## src/rtl/fetch_unit.sv

```systemverilog
// fetch_unit
//   Program-counter / instruction-register stage in front of an 8-bit
//   instruction memory. The PC drives the memory address combinationally.
//   The returned word is captured into a one-entry slot, which decode drains
//   over a valid/ready handshake. Execute can redirect the PC at any time.
//   Fetch halts once the PC would leave the program image.
//
//   Optional feature (compile-time macro FETCH_JUMP_PREDECODE_EN):
//     A loaded word with opcode bits [7:6] == 2'b11 is a jump. The PC is then
//     set to {2'b00, word[5:0]} instead of pc+1, and the word is still
//     delivered to decode. With the macro undefined, opcode 11 is an ordinary
//     instruction.
//
//   Parameters
//     PROG_LEN    number of valid instruction words; fetch halts at this PC
//     RESET_PC    PC loaded by clear
//
//   Ports
//     clk          rising-edge clock
//     clear        synchronous active-high reset (highest priority)
//     imem_addr    [7:0] instruction memory address (= current PC)
//     imem_data    [7:0] instruction returned combinationally for imem_addr
//     inst         [7:0] registered instruction for decode
//     inst_pc      [7:0] PC that inst was fetched from
//     inst_valid   inst / inst_pc hold a live instruction
//     inst_ready   decode accepts inst this cycle
//     redirect_en  execute requests a PC change
//     redirect_pc  [7:0] new PC when redirect_en = 1
//     halted       fetch FSM is in HALT
module fetch_unit #(
  parameter int PROG_LEN = 9,
  parameter int RESET_PC = 0
) (
  input  logic       clk,
  input  logic       clear,
  output logic [7:0] imem_addr,
  input  logic [7:0] imem_data,
  output logic [7:0] inst,
  output logic [7:0] inst_pc,
  output logic       inst_valid,
  input  logic       inst_ready,
  input  logic       redirect_en,
  input  logic [7:0] redirect_pc,
  output logic       halted
);

  // One extra bit so that a PROG_LEN of 256 (whole address space) still compares correctly.
  localparam logic [8:0] PROG_END = 9'(PROG_LEN);
  localparam logic [7:0] PC_INIT  = 8'(RESET_PC);

  typedef enum logic {RUN, HALT} state_t;

  state_t     state, state_nxt;
  logic [7:0] pc, pc_nxt;
  logic [7:0] inst_nxt, inst_pc_nxt;
  logic       valid_nxt;
  logic       slot_free;
  logic [7:0] follow_pc;

  function automatic logic past_end(input logic [7:0] p);
    return {1'b0, p} >= PROG_END;
  endfunction

  assign slot_free = !inst_valid || inst_ready;
  assign imem_addr = pc;
  assign halted    = (state == HALT);

  // PC that follows the word currently on imem_data if it gets loaded.
  always_comb begin
    follow_pc = pc + 8'd1;
`ifdef FETCH_JUMP_PREDECODE_EN
    if (imem_data[7:6] == 2'b11) follow_pc = {2'b00, imem_data[5:0]};
`endif
  end

  always_comb begin
    state_nxt   = state;
    pc_nxt      = pc;
    inst_nxt    = inst;
    inst_pc_nxt = inst_pc;
    // An accepted instruction leaves the slot unless something refills it below.
    valid_nxt   = inst_valid && !inst_ready;

    if (redirect_en) begin
      // Slot is flushed even if decode accepts it on this same edge: that
      // handshake still completes, but no wrong-path word may follow it.
      pc_nxt    = redirect_pc;
      valid_nxt = 1'b0;
      state_nxt = past_end(redirect_pc) ? HALT : RUN;
    end else if (state == RUN) begin
      if (past_end(pc)) begin
        state_nxt = HALT;
      end else if (slot_free) begin
        inst_nxt    = imem_data;
        inst_pc_nxt = pc;
        valid_nxt   = 1'b1;
        pc_nxt      = follow_pc;
        if (past_end(follow_pc)) state_nxt = HALT;
      end
    end
  end

  // ---- stage boundary: PC register and instruction slot ----
  always_ff @(posedge clk) begin
    if (clear) begin
      state      <= RUN;
      pc         <= PC_INIT;
      inst       <= 8'd0;
      inst_pc    <= 8'd0;
      inst_valid <= 1'b0;
    end else begin
      state      <= state_nxt;
      pc         <= pc_nxt;
      inst       <= inst_nxt;
      inst_pc    <= inst_pc_nxt;
      inst_valid <= valid_nxt;
    end
  end

endmodule

```

## config.mk

```make
export PLATFORM = ihp-sg13g2
export DESIGN_NAME = fetch_unit
export DESIGN_NICKNAME = d
export VERILOG_FILES = /design/src/rtl/fetch_unit.sv
export SDC_FILE = /design/constraint.sdc
export NUM_CORES = 1
export LEC_CHECK = 0
export ABC_AREA = 0
export ABC_CLOCK_PERIOD_IN_PS = 1000
export BUFFER_PORTS_ARGS = -buffer_cell sg13g2_buf_2
export CORE_MARGIN = 30
export CORE_UTILIZATION = 46
export DETAILED_ROUTE_END_ITERATION = 10
export GPL_ROUTABILITY_DRIVEN = 0
export PLACE_DENSITY = 0.8
export SLEW_MARGIN = 15
export SYNTH_ARGS = -nofsm -noshare
export SYNTH_HDL_FRONTEND = slang
export SYNTH_SLANG_ARGS = --single-unit
```

## constraint.sdc

```tcl
create_clock -name clk -period 1 [get_ports clk]
set_input_delay 0.05 -clock clk [delete_from_list [all_inputs] [get_ports clk]]
set_output_delay 0.05 -clock clk [all_outputs]
set_load 0.03 [all_outputs]
```

Yosys cells after proc, flatten, opt, wreduce, memory -nomap -nowiden
Index checks and enable logic that the tools add are counted.

storage, ports and cells
  word-level logic and storage cells = 35
  bits in latches = 0
  bits in read-only memories = 0
  output and inout port bits = 26
  memories kept = 0
  flip-flop bits (word level) = 26
  RAM bits = 0
  input port bits = 20

operators by class
  divide/modulo/power cells = 0
  shifts and indexed selects = 0
  bitwise operators = 3
  multipliers = 0
  equality and inequality tests = 2
  add/subtract/negate cells = 1
  multiplexer cells = 13
  reduce and logical (&&, ||, !) cells = 8
  order comparisons = 3

operators by type and width
  operator               number
  $mux W8                4
  $ge A8 B4 Y1 const B   3
  $mux W1                9
  $add A8 B1 Y8 const B  1
  $ne A2 B2 Y1 const B   2
  $reduce_and A4 Y1      1
  $not A1 Y1             3
  $reduce_and A3 Y1      1
  $logic_not A1 Y1       2
  $reduce_bool A2 Y1     1
  $reduce_or A2 Y1       1
  $logic_and A1 B1 Y1    1
  $logic_or A1 B1 Y1     1

Logic depth before layout (Yosys ltp)
Gate-level depths: netlist of the first run.

  depth after elaboration = 7
  mapped depth = 5
  mapped depth without buffers = 4

Worst setup path before layout of the first run
OpenSTA, ideal clock, no wires.

  path kind = reg-to-reg
  start = reg pc[4] (netlist: imem_addr[4])
  end = reg inst[4]
  setup time = 122 ps
  data arrival time = 1,015 ps
  path buffers = 1
  slack = -137 ps
  stages on the path, launching flop included = 6
  period minus slack after synthesis = 1,137 ps
  data required time = 878 ps
  cells stage by stage = dfrbpq_1 or4_1 nor3_2 and2_2 buf_8 mux2_1

between the ends
  longest elaborated chain between the ends = 3

RTL lines
  item                         line  text
  start, declared              54    logic [7:0] pc, pc_nxt;
  start signal, assigned       113   pc <= pc_nxt;
  $ge A8 B4 Y1                 61    return {1'b0, p} >= PROG_END;
  $not A1 Y1 (no line)         -
  $reduce_and A4 Y1 (no line)  -
  end signal, assigned         114   inst <= inst_nxt;
  end, declared                38    output logic [7:0] inst,

No other way between the ends.
A chain may end at the register's enable or synchronous reset.

Worst setup path in the final report of the first run
  start = reg pc[6] (netlist: imem_addr[6])
  end = reg inst[2]

The elaborated chain is that of the path after synthesis.

==> impl_results.md, run 1 <==
- Status: finished with violations
- Violated checks: setup timing
- Die width: 132 um
- Final Critical Period: 1.04 ns
- Initial core utilization: 0.488
- Vias in the first global route: ~1,200
- Worst-path clk slew: about 0.050 ns
- Drt drc: 0
- WL/cell: about 24 um
- # IOs: between 40 and 50
- Fillers: about 250
- CTS Sinks: 26
- Critical Path Start: imem_addr[6]$_SDFFE_PP0P_
- CTS tree: done
- DP Wirelength: ~4.4 mm
- Global router's overall resource usage: 0.0409
- Crit path kind: reg -> reg
- Slowest CP cell: or4_1
- DIE AREA: roughly 17,000 um2
- CTS root buffer: buf_4
- Worst VDD drop: 6670 uV
- Worst path depth: 5
- Die Height: ~130 um
- Synth Register Bits: 26
- Flop-to-flop setup slack: -0.04 ns
- RSZ-0062 raised after global routing: true
- Leak: ~0.12 uW
- PortBufs: 45
- Yosys cell types: 27
- DRT antenna net count: 0
- Worst-margin pin slew: around 0.15 ns
- Via-to-Cell Ratio: 5.22
- Critical path's largest stage delay: ~0.23 ns
- Worst hold path type: in -> reg
- Period utilization: 1.04
- Nets: approximately 240
- P&R area growth vs syn: 33.3%
- Synth Area per Inst: between 15 and 20 um2
- Critical Path Fanout Max: 8
- Post-route setup TNS: -0.314 ns
- Antenna Cells: 0
- Startpoint types: register
- Post-Syn Area: around 2400 um2
- Fmax: ~0.96 GHz
- Final Hold Violating Endpoints: 0
- Worst Skew: approximately 0.01 ns
- Placed cell count: approximately 210
- Sequential element share of the synthesized area: 0.536
- WP data arrival: between 1 and 1.5 ns
- CP required: 1.08 ns
- Routed WL: around 5.2 mm
- Hold Crit Start: redirect_pc[7]
- Final setup vio count: 13
- Critical Path Sink Type: register
- Post-Place Worst Slack: -0.0426 ns
- Max-Cap Viols: 0
- Slew headroom: 0.940
- R2R cell count: 5
- Worst-Skew Late Latency: 0.20 ns
- Vias: between 1,000 and 1,500
- Initial drt markers: ~100
- Tap cell count: 0
- Placeable Area: 4870 um2
- Final Non-Filler Cells: about 220
- Final Max Slew Viols: 0
- # hold bufs at CTS: 0
- TritonCTS buffer count: 5
- Clock buffer depth: 2
- Post-route setup slack: -0.0431 ns
- Worst R2R Start: imem_addr[6]$_SDFFE_PP0P_
- Initial antenna violation count: 0
- P per Cell Area: 696 nW/um2
- Capture point of the critical path: inst[2]$_SDFFE_PP0P_
- Ys Warns: 1
- First-pass GRT wire length: 7.80 mm
- Cell breakdown of the critical path: or4_1 -> nor3_2 -> and2_2 -> buf_8 -> mux2_2
- Drt first pass iters: 4
- Post-synthesis cell count: 130
- CP delay by family, top: simple AND/OR/NAND/NOR gates
- Largest net degree at the start of global routing: 9
- Pins over their fanout limit: 0
- Reg-to-Reg End: inst[2]$_SDFFE_PP0P_
- Core Util, Final: 0.651
- Total grt overflow: 0
- H-Tree Depth: 2
- Layout cell share with drive strength beyond 1: 0.301
- Worst Path Buf+Inv: 1
- Rows: 18
==> power by group <==
part	switching (uW)	total, uW	internal [uW]
Combinational	165	304	139
Sequential	17.8	1480	1460
Clock	221	423	202
==> tightest hold or removal path: stages <==
cell	delay, ns
buf_2	0.06
nand2_1	0.04
a21oi_1	0.05
==> metrics by stage <==
| stage | hold slack (ns) | power, uW | area (um2) |
|---|---|---|---|
| 5_1_grt | 0.0139 | 2290 | 3170 |
| 4_1_cts | 0.0212 | 2220 | 3150 |
| 6_report | 0.0280 | 2200 | 3170 |
| 3_3_place_gp | 0.233 | 1780 | 3020 |
| 3_5_place_dp | 0.240 | 1790 | 3020 |
| 2_1_floorplan | 0.153 | 1680 | 2560 |
==> logic make-up (layout without fill, tap and decap cells) <==
family,count (synthesis),count (layout),share of synthesized area
other cells,1,26,0.00305
compound gates,17,17,0.0725
mux,12,12,0.0931
buf+inv,9,73,0.0389
simple gates,63,63,0.244
flops,26,26,0.536
xor+xnor,2,2,0.0122
==> sequential cells by signal (all words and copies together), names as in the netlist <==
register	flops
halted	1
imem_addr	8
inst	8
inst_pc	8
inst_valid	1
==> worst min path at each step <==
stage,end,slack [ns],cells past startpoint
floorplan,imem_addr[0]$_SDFFE_PP0P_,0.15,2
global placement,imem_addr[0]$_SDFFE_PP0P_,0.23,3
CTS,imem_addr[5]$_SDFFE_PP0P_,0.02,3
detailed placement,imem_addr[5]$_SDFFE_PP0P_,0.24,3
finish,imem_addr[7]$_SDFFE_PP0P_,0.03,3
global route,imem_addr[7]$_SDFFE_PP0P_,0.01,3
==> what timing repair did <==
action	in CTS	in global routing
endpoints found under the setup margin	17	21
gates resized for setup	3	2
setup buffers	2	0
pin swaps	1	0
==> metal layers <==
metal,up-vias,track usage,wire length (um)
Metal5,-,0,0
Metal4,0,0,191
Metal3,39,0.0635,2260
Metal2,490,0.105,2790
Metal1,615,-,-
==> cell usage after synthesis <==
library cell / count / area [um2]
nand4_1: 2 / 21.8
nand2_1: 10 / 72.6
and4_2: 1 / 16.3
nand3_1: 4 / 36.3
or2_1: 1 / 9.07
and2_2: 1 / 10.9
a21oi_1: 9 / 81.6
tiehi: 1 / 7.26
a22oi_1: 1 / 10.8
nor3_2: 1 / 16.3
nand2b_1: 2 / 18.1
nor2_1: 4 / 29.0
or4_1: 1 / 14.5
nor2b_1: 26 / 236
mux2_2: 2 / 39.9
buf_1: 4 / 29.0
inv_1: 3 / 16.3
or3_2: 1 / 14.5
nor3_1: 1 / 9.07
and2_1: 6 / 54.4
o21ai_1: 4 / 36.3
xor2_1: 2 / 29.0
buf_8: 2 / 47.2
nor4_1: 2 / 21.8
a221oi_1: 3 / 43.5
mux2_1: 10 / 181
dfrbpq_1: 26 / 1270
==> layout by cell type (no fill, tap or decap), drive strengths merged <==
master	synthesis	routed
or3	1	1
nand3	4	4
nor4	2	2
a22oi	1	1
buf	6	68
and2	7	7
or2	1	1
nor2	4	4
or4	1	1
nand4	2	2
nand2b	2	2
a221oi	3	3
xor2	2	2
tiehi	1	26
o21ai	4	4
nand2	10	10
inv	3	5
mux2	12	12
a21oi	9	9
nor3	2	2
nor2b	26	26
and4	1	1
dfrbpq	26	26
==> final cells by class <==
cell class	instances	area, um2	area share
clock buffer	6	79.8	0.0252
sequential	26	1280	0.404
inverter	3	16.3	0.00515
multi-input combinational	94	1030	0.324
clock inverter	2	10.9	0.00344
timing repair buffer	62	566	0.179
tie	26	189	0.0596
No activity file was read; power rests on OpenSTA's default activity.
==> run 2: changes to the inputs <==
--- a/config.mk
+++ b/config.mk
@@ -12,7 +12,7 @@
 export CORE_UTILIZATION = 46
 export DETAILED_ROUTE_END_ITERATION = 10
 export GPL_ROUTABILITY_DRIVEN = 0
-export PLACE_DENSITY = 0.8
+export PLACE_DENSITY_LB_ADDON = 0.08
 export SLEW_MARGIN = 15
 export SYNTH_ARGS = -nofsm -noshare
 export SYNTH_HDL_FRONTEND = slang
==> impl_results.md, run 2 (synthesis results as in run 1) <==
- Status: finished with violations
- Violated checks: setup timing
- Hold Path Depth: 3
- Final Critical Period: between 1 and 1.5 ns
- Slowest CP cell: or4_1
- Startpoint types: register
- Final setup vio count: 12
- Initial core utilization: 0.488
- Worst-path clk slew: approximately 0.050 ns
- CTS root buffer: buf_4
- DIE AREA: roughly 17,000 um2
- DP Wirelength: around 4.2 mm
- Grt peak-use layer: Metal2
- Final Non-Filler Cells: about 220
- Max-Cap Viols: 0
- Core Util, Final: 0.650
- Via-to-Cell Ratio: approximately 5.0
- CP required: 1.08 ns
- Drt first pass iters: 4
- Final Hold Violating Endpoints: 0
- Worst hold path type: in -> reg
- Pins over their fanout limit: 0
- First-pass GRT wire length: ~7.5 mm
- Most frequent cells in the layout: buf_2, nor2b_1, tiehi, dfrbpq_1, buf_1
- Placeable Area: 4870 um2
- Hold_ws: 0.0375 ns
- Slew headroom: 0.930
- Layout cell share with drive strength beyond 1: 0.285
- Worst Skew: around 0.0022 ns
- Final Max Slew Viols: 0
- Die width: 132 um
- P per Cell Area: roughly 690 nW/um2
- Initial drt markers: 32
- Nets: between 200 and 250
- Cell breakdown of the critical path: or4_1 -> nor3_2 -> and2_2 -> buf_8 -> mux2_1
- Routed WL: 4.95 mm
- Hold Crit Start: redirect_pc[6]
- Overall power: roughly 2200 uW
- Worst Path Buf+Inv: 1
- WP data arrival: ~1.1 ns
- WL/cell: 22.4 um
- Critical Path Fanout Max: 8
- Grt Metal3 use: 0.0670
- # hold bufs at CTS: 0
- CP delay by family, top: simple AND/OR/NAND/NOR gates
- Worst-margin pin slew: approximately 0.18 ns
- Reg-to-Reg End: inst[1]$_SDFFE_PP0P_
- Clock buffer depth: 2
- RSZ-0062 raised after global routing: true
- Global router's overall resource usage: 0.0395
- P&R area growth vs syn: 33.0%
- DRT antenna net count: 0
- Worst-Skew Late Latency: between 0.15 and 0.2 ns
- Metal4 Resource Use GR: 0
- Largest net degree at the start of global routing: 9
- TritonCTS buffer count: 5
- Initial antenna violation count: 0
- Fmax: between 0.9 and 1 GHz
- Post-route setup slack: -0.0418 ns
- Rows: 18
- Leak: approximately 0.12 uW
- Period utilization: 1.04
- Die Height: roughly 130 um
- PortBufs: 45
- R2R cell count: 5
- Placed cell count: roughly 210
- Flop-to-flop setup slack: -0.04 ns
- Total grt overflow: 0
- Antenna Cells: 0
- Vias: around 1,100
- Drt drc: 0
- Commonest non-fill, non-tap cell in the layout: buf_2
- Critical Path Sink Type: register
- Grt Metal2 use: 0.0938
- Worst Hold Endpoint: imem_addr[6]$_SDFFE_PP0P_
- CTS Sinks: 26
- Worst R2R Start: imem_addr[6]$_SDFFE_PP0P_
- Critical Path Start: imem_addr[6]$_SDFFE_PP0P_
- Vias in the first global route: between 1,000 and 1,500
- Tap cell count: 0
- CTS tree: done
- Critical path's largest stage delay: roughly 0.24 ns
- # IOs: between 40 and 50
- H-Tree Depth: 2
- Worst VDD drop: approximately 5700 uV
- Crit path kind: reg -> reg
-- run 2: metrics by stage --
step	setup WS (ns)	cell area [um2]	setup TNS, ns
floorplan	-0.0751	2560	-0.771
global placement	0.00669	3060	0
detailed placement	-0.0301	3060	-0.294
CTS	-0.0441	3150	-0.457
global route	-0.0811	3160	-1.09
finish	-0.0418	3160	-0.426
-- run 2: how the worst max path moves through the flow --
stage	to	cells after the start
detailed placement	inst[1]$_SDFFE_PP0P_	5
CTS	inst[1]$_SDFFE_PP0P_	5
floorplan	inst[4]$_SDFFE_PP0P_	5
global route	inst[1]$_SDFFE_PP0P_	5
finish	inst[1]$_SDFFE_PP0P_	5
global placement	inst[3]$_SDFFE_PP0P_	5
-- run 2: final cells by class --
type	instances	area, um2
Fill cell	258	1710
Multi-Input combinational cell	94	1000
Clock buffer	6	79.8
Tie cell	26	189
Sequential cell	26	1280
Clock inverter	2	10.9
Timing Repair Buffer	64	582
Inverter	3	16.3
-- run 2: worst reg2reg max path: cells and delay by family, from the launching register on --
kind	cells	stage delay [ns]
DFF	1	0.19
muxes	1	0.16
and+or+nand+nor	3	0.49
buffers and inverters	1	0.09
-- run 2: layer usage --
metal   vias to the layer above  part of all wire  wire [um]
Metal1                      615                 -          -
Metal2                      487              0.52       2590
Metal3                        6              0.47       2320
Metal4                        0            0.0065         32
Metal5                        -                 0          0
-- run 2: timing repair --
item / CTS / global route
hold endpoints to repair: 0 / 0
setup buffers: 0 / 1
pin swaps: 1 / 2
resized for setup: 0 / 1
setup endpoints to repair: 12 / 20
-- run 2: power breakdown --
group          switching (uW)  total (uW)  internal [uW]
clock                     217         419            202
sequential               16.4        1480           1460
combinational             158         297            139
total                     391        2190           1800
==> run 3: changes to the inputs <==
--- a/config.mk
+++ b/config.mk
@@ -8,8 +8,9 @@
 export ABC_AREA = 0
 export ABC_CLOCK_PERIOD_IN_PS = 1000
 export BUFFER_PORTS_ARGS = -buffer_cell sg13g2_buf_2
+export CORE_ASPECT_RATIO = 1.5
 export CORE_MARGIN = 30
-export CORE_UTILIZATION = 46
+export CORE_UTILIZATION = 33
 export DETAILED_ROUTE_END_ITERATION = 10
 export GPL_ROUTABILITY_DRIVEN = 0
 export PLACE_DENSITY_LB_ADDON = 0.08
==> impl_results.md, run 3 (synthesis results as in run 1) <==
- Status: finished with violations
- Violated checks: setup timing
- Worst Path Buf+Inv: 1
- Initial antenna violation count: 0
- Final Hold Violating Endpoints: 0
- CTS tree: done
- Cell breakdown of the critical path: or4_1 -> nor3_2 -> and2_2 -> buf_8 -> mux2_2
- Worst Hold Endpoint: imem_addr[0]$_SDFFE_PP0P_
- Critical Path Start: imem_addr[5]$_SDFFE_PP0P_
- RSZ-0062 raised after global routing: true
- Worst-Skew Late Latency: roughly 0.19 ns
- PortBufs: 45
- Slowest CP cell: or4_1
- TritonCTS buffer count: 5
- Layout cell share with drive strength beyond 1: 0.323
- Critical path's largest stage delay: approximately 0.23 ns
- CTS Sinks: 26
- Max-Cap Viols: 0
- DRT antenna net count: 0
- Global router's overall resource usage: 0.0366
- Leak: ~0.25 uW
- CTS root buffer: buf_4
- Area taken by multi-input logic gates: 1020 um2
- Largest net degree at the start of global routing: 9
- Fmax: about 0.96 GHz
- Placed cell areas: between 3000 and 4000 um2
- R2R cell count: 5
- P per Cell Area: ~690 nW/um2
- Reg area: between 1000 and 1500 um2
- Worst hold path type: in -> reg
- DIE AREA: about 21,000 um2
- H-Tree Depth: 2
- DR WL Metal3: about 2.3 mm
- Tap cell count: 0
- Slew headroom: 0.945
- Gate power share: 0.143
- Hold Path Depth: 3
- CP delay by family, top: simple AND/OR/NAND/NOR gates
- Initial drt markers: 29
- Worst-margin pin slew: ~0.14 ns
- Reg-to-Reg End: inst[2]$_SDFFE_PP0P_
- DP Wirelength: around 4.6 mm
- Fillers: about 450
- WL/cell: 24.0 um
- Initial core utilization: 0.339
- Worst R2R Start: imem_addr[5]$_SDFFE_PP0P_
- Die Height: 164 um
- Drt first pass iters: 4
- Clock share of power: 0.194
- Vias: around 1,100
- Metal4 Routed Length: roughly 38 um
- Reg power frac: 0.664
- Clock buffer depth: 2
- Worst Skew: 0.00425 ns
- Pins over their fanout limit: 0
- Commonest non-fill, non-tap cell in the layout: buf_2
- Sw Share: 0.185
- Hold Crit Start: redirect_pc[0]
- WP data arrival: between 1 and 1.5 ns
- Crit path kind: reg -> reg
- Final Max Slew Viols: 0
- Vias in the first global route: 1,255
- First-pass GRT wire length: about 8.2 mm
- Drt drc: 0
- Critical Path Sink Type: register
- CP required: around 1.1 ns
- P_sw: ~410 uW
- Final setup vio count: 13
- Internal: around 1800 uW
- Total grt overflow: 0
- Routed WL: about 5.4 mm
- Flop-to-flop setup slack: -0.04 ns
- Final Cell Area: approximately 3200 um2
- Startpoint types: register
- Overall power: ~2200 uW
- Placeable Area: 7010 um2
- Worst VDD drop: 5940 uV
- Nets: 245
- Top routing layer used: Metal4
- # hold bufs at CTS: 0
- Worst-path clk slew: ~0.050 ns
- Die width: 129 um
- Antenna Cells: 0
- Metal2 WL: roughly 3 mm
- Period utilization: 1.04
- Post-route setup slack: -0.0377 ns
- # IOs: 46
- Most frequent cells in the layout: buf_2, nor2b_1, tiehi, dfrbpq_1, buf_1
- P&R area growth vs syn: 36.4%
- Rows: 27
- Via-to-Cell Ratio: 4.96
- Critical Path Fanout Max: 5
- Final Critical Period: 1.04 ns
## run 3: changes by cell type in the layout (fill, tap and decap cells not counted)
cell / change
buf_1: -2
nor4_1: -1
buf_8: +1
a21oi_2: +1
a21oi_1: -1
dfrbpq_2: +1
buf_2: +6
nor4_2: +1
dfrbpq_1: -1
## run 3: what timing repair did
item                                    in CTS  in global routing
gates resized for setup                      1                  9
setup buffers                                0                  3
pin swaps                                    1                  5
endpoints found under the setup margin      16                 21
## run 3: how the worst max path moves through the flow
stage	to	depth (start not counted)
3_5_place_dp	inst[2]$_SDFFE_PP0P_	5
3_3_place_gp	inst[2]$_SDFFE_PP0P_	5
2_1_floorplan	inst[4]$_SDFFE_PP0P_	5
6_report	inst[2]$_SDFFE_PP0P_	5
5_1_grt	inst[2]$_SDFFE_PP0P_	5
4_1_cts	inst[2]$_SDFFE_PP0P_	5
## run 3: area by class of cell
type | instances | share of cell area
Timing Repair Buffer | 69 | 0.199
Inverter | 3 | 0.00504
Sequential cell | 26 | 0.395
Clock inverter | 2 | 0.00336
Tie cell | 26 | 0.0582
Clock buffer | 6 | 0.0246
Multi-Input combinational cell | 94 | 0.314
## run 3: power groups by stage
stage	registers (uW)	clock network, uW	logic (uW)
2_1_floorplan	1540	0	139
3_3_place_gp	1490	0	304
3_5_place_dp	1490	0	308
4_1_cts	1470	454	310
5_1_grt	1480	485	347
6_report	1480	431	317
## run 3: metal layers
metal	track usage	up-vias
Metal4	0	0
Metal5	0	-
Metal2	0.0938	487
Metal3	0.0563	8
Metal1	-	627
## run 3: through the flow
stage                     utilization   TNS, ns  worst slack (ns)  std cells  hold slack, ns
after global placement          0.441  -0.00496          -0.00265        215           0.234
after global routing            0.463     -1.07           -0.0827        226          0.0249
after CTS                       0.454    -0.270           -0.0347        223          0.0234
after floorplan                     -    -0.771           -0.0751        155           0.153
final                           0.463    -0.262           -0.0377        226          0.0345
after detailed placement        0.441   -0.0691           -0.0183        215           0.238
## run 3: worst register-to-register path, stage delays in order, from the launching register on
cell and delay [ns]:
dfrbpq_2 0.20, or4_1 0.23, nor3_2 0.09, and2_2 0.15, buf_8 0.09, mux2_2 0.17
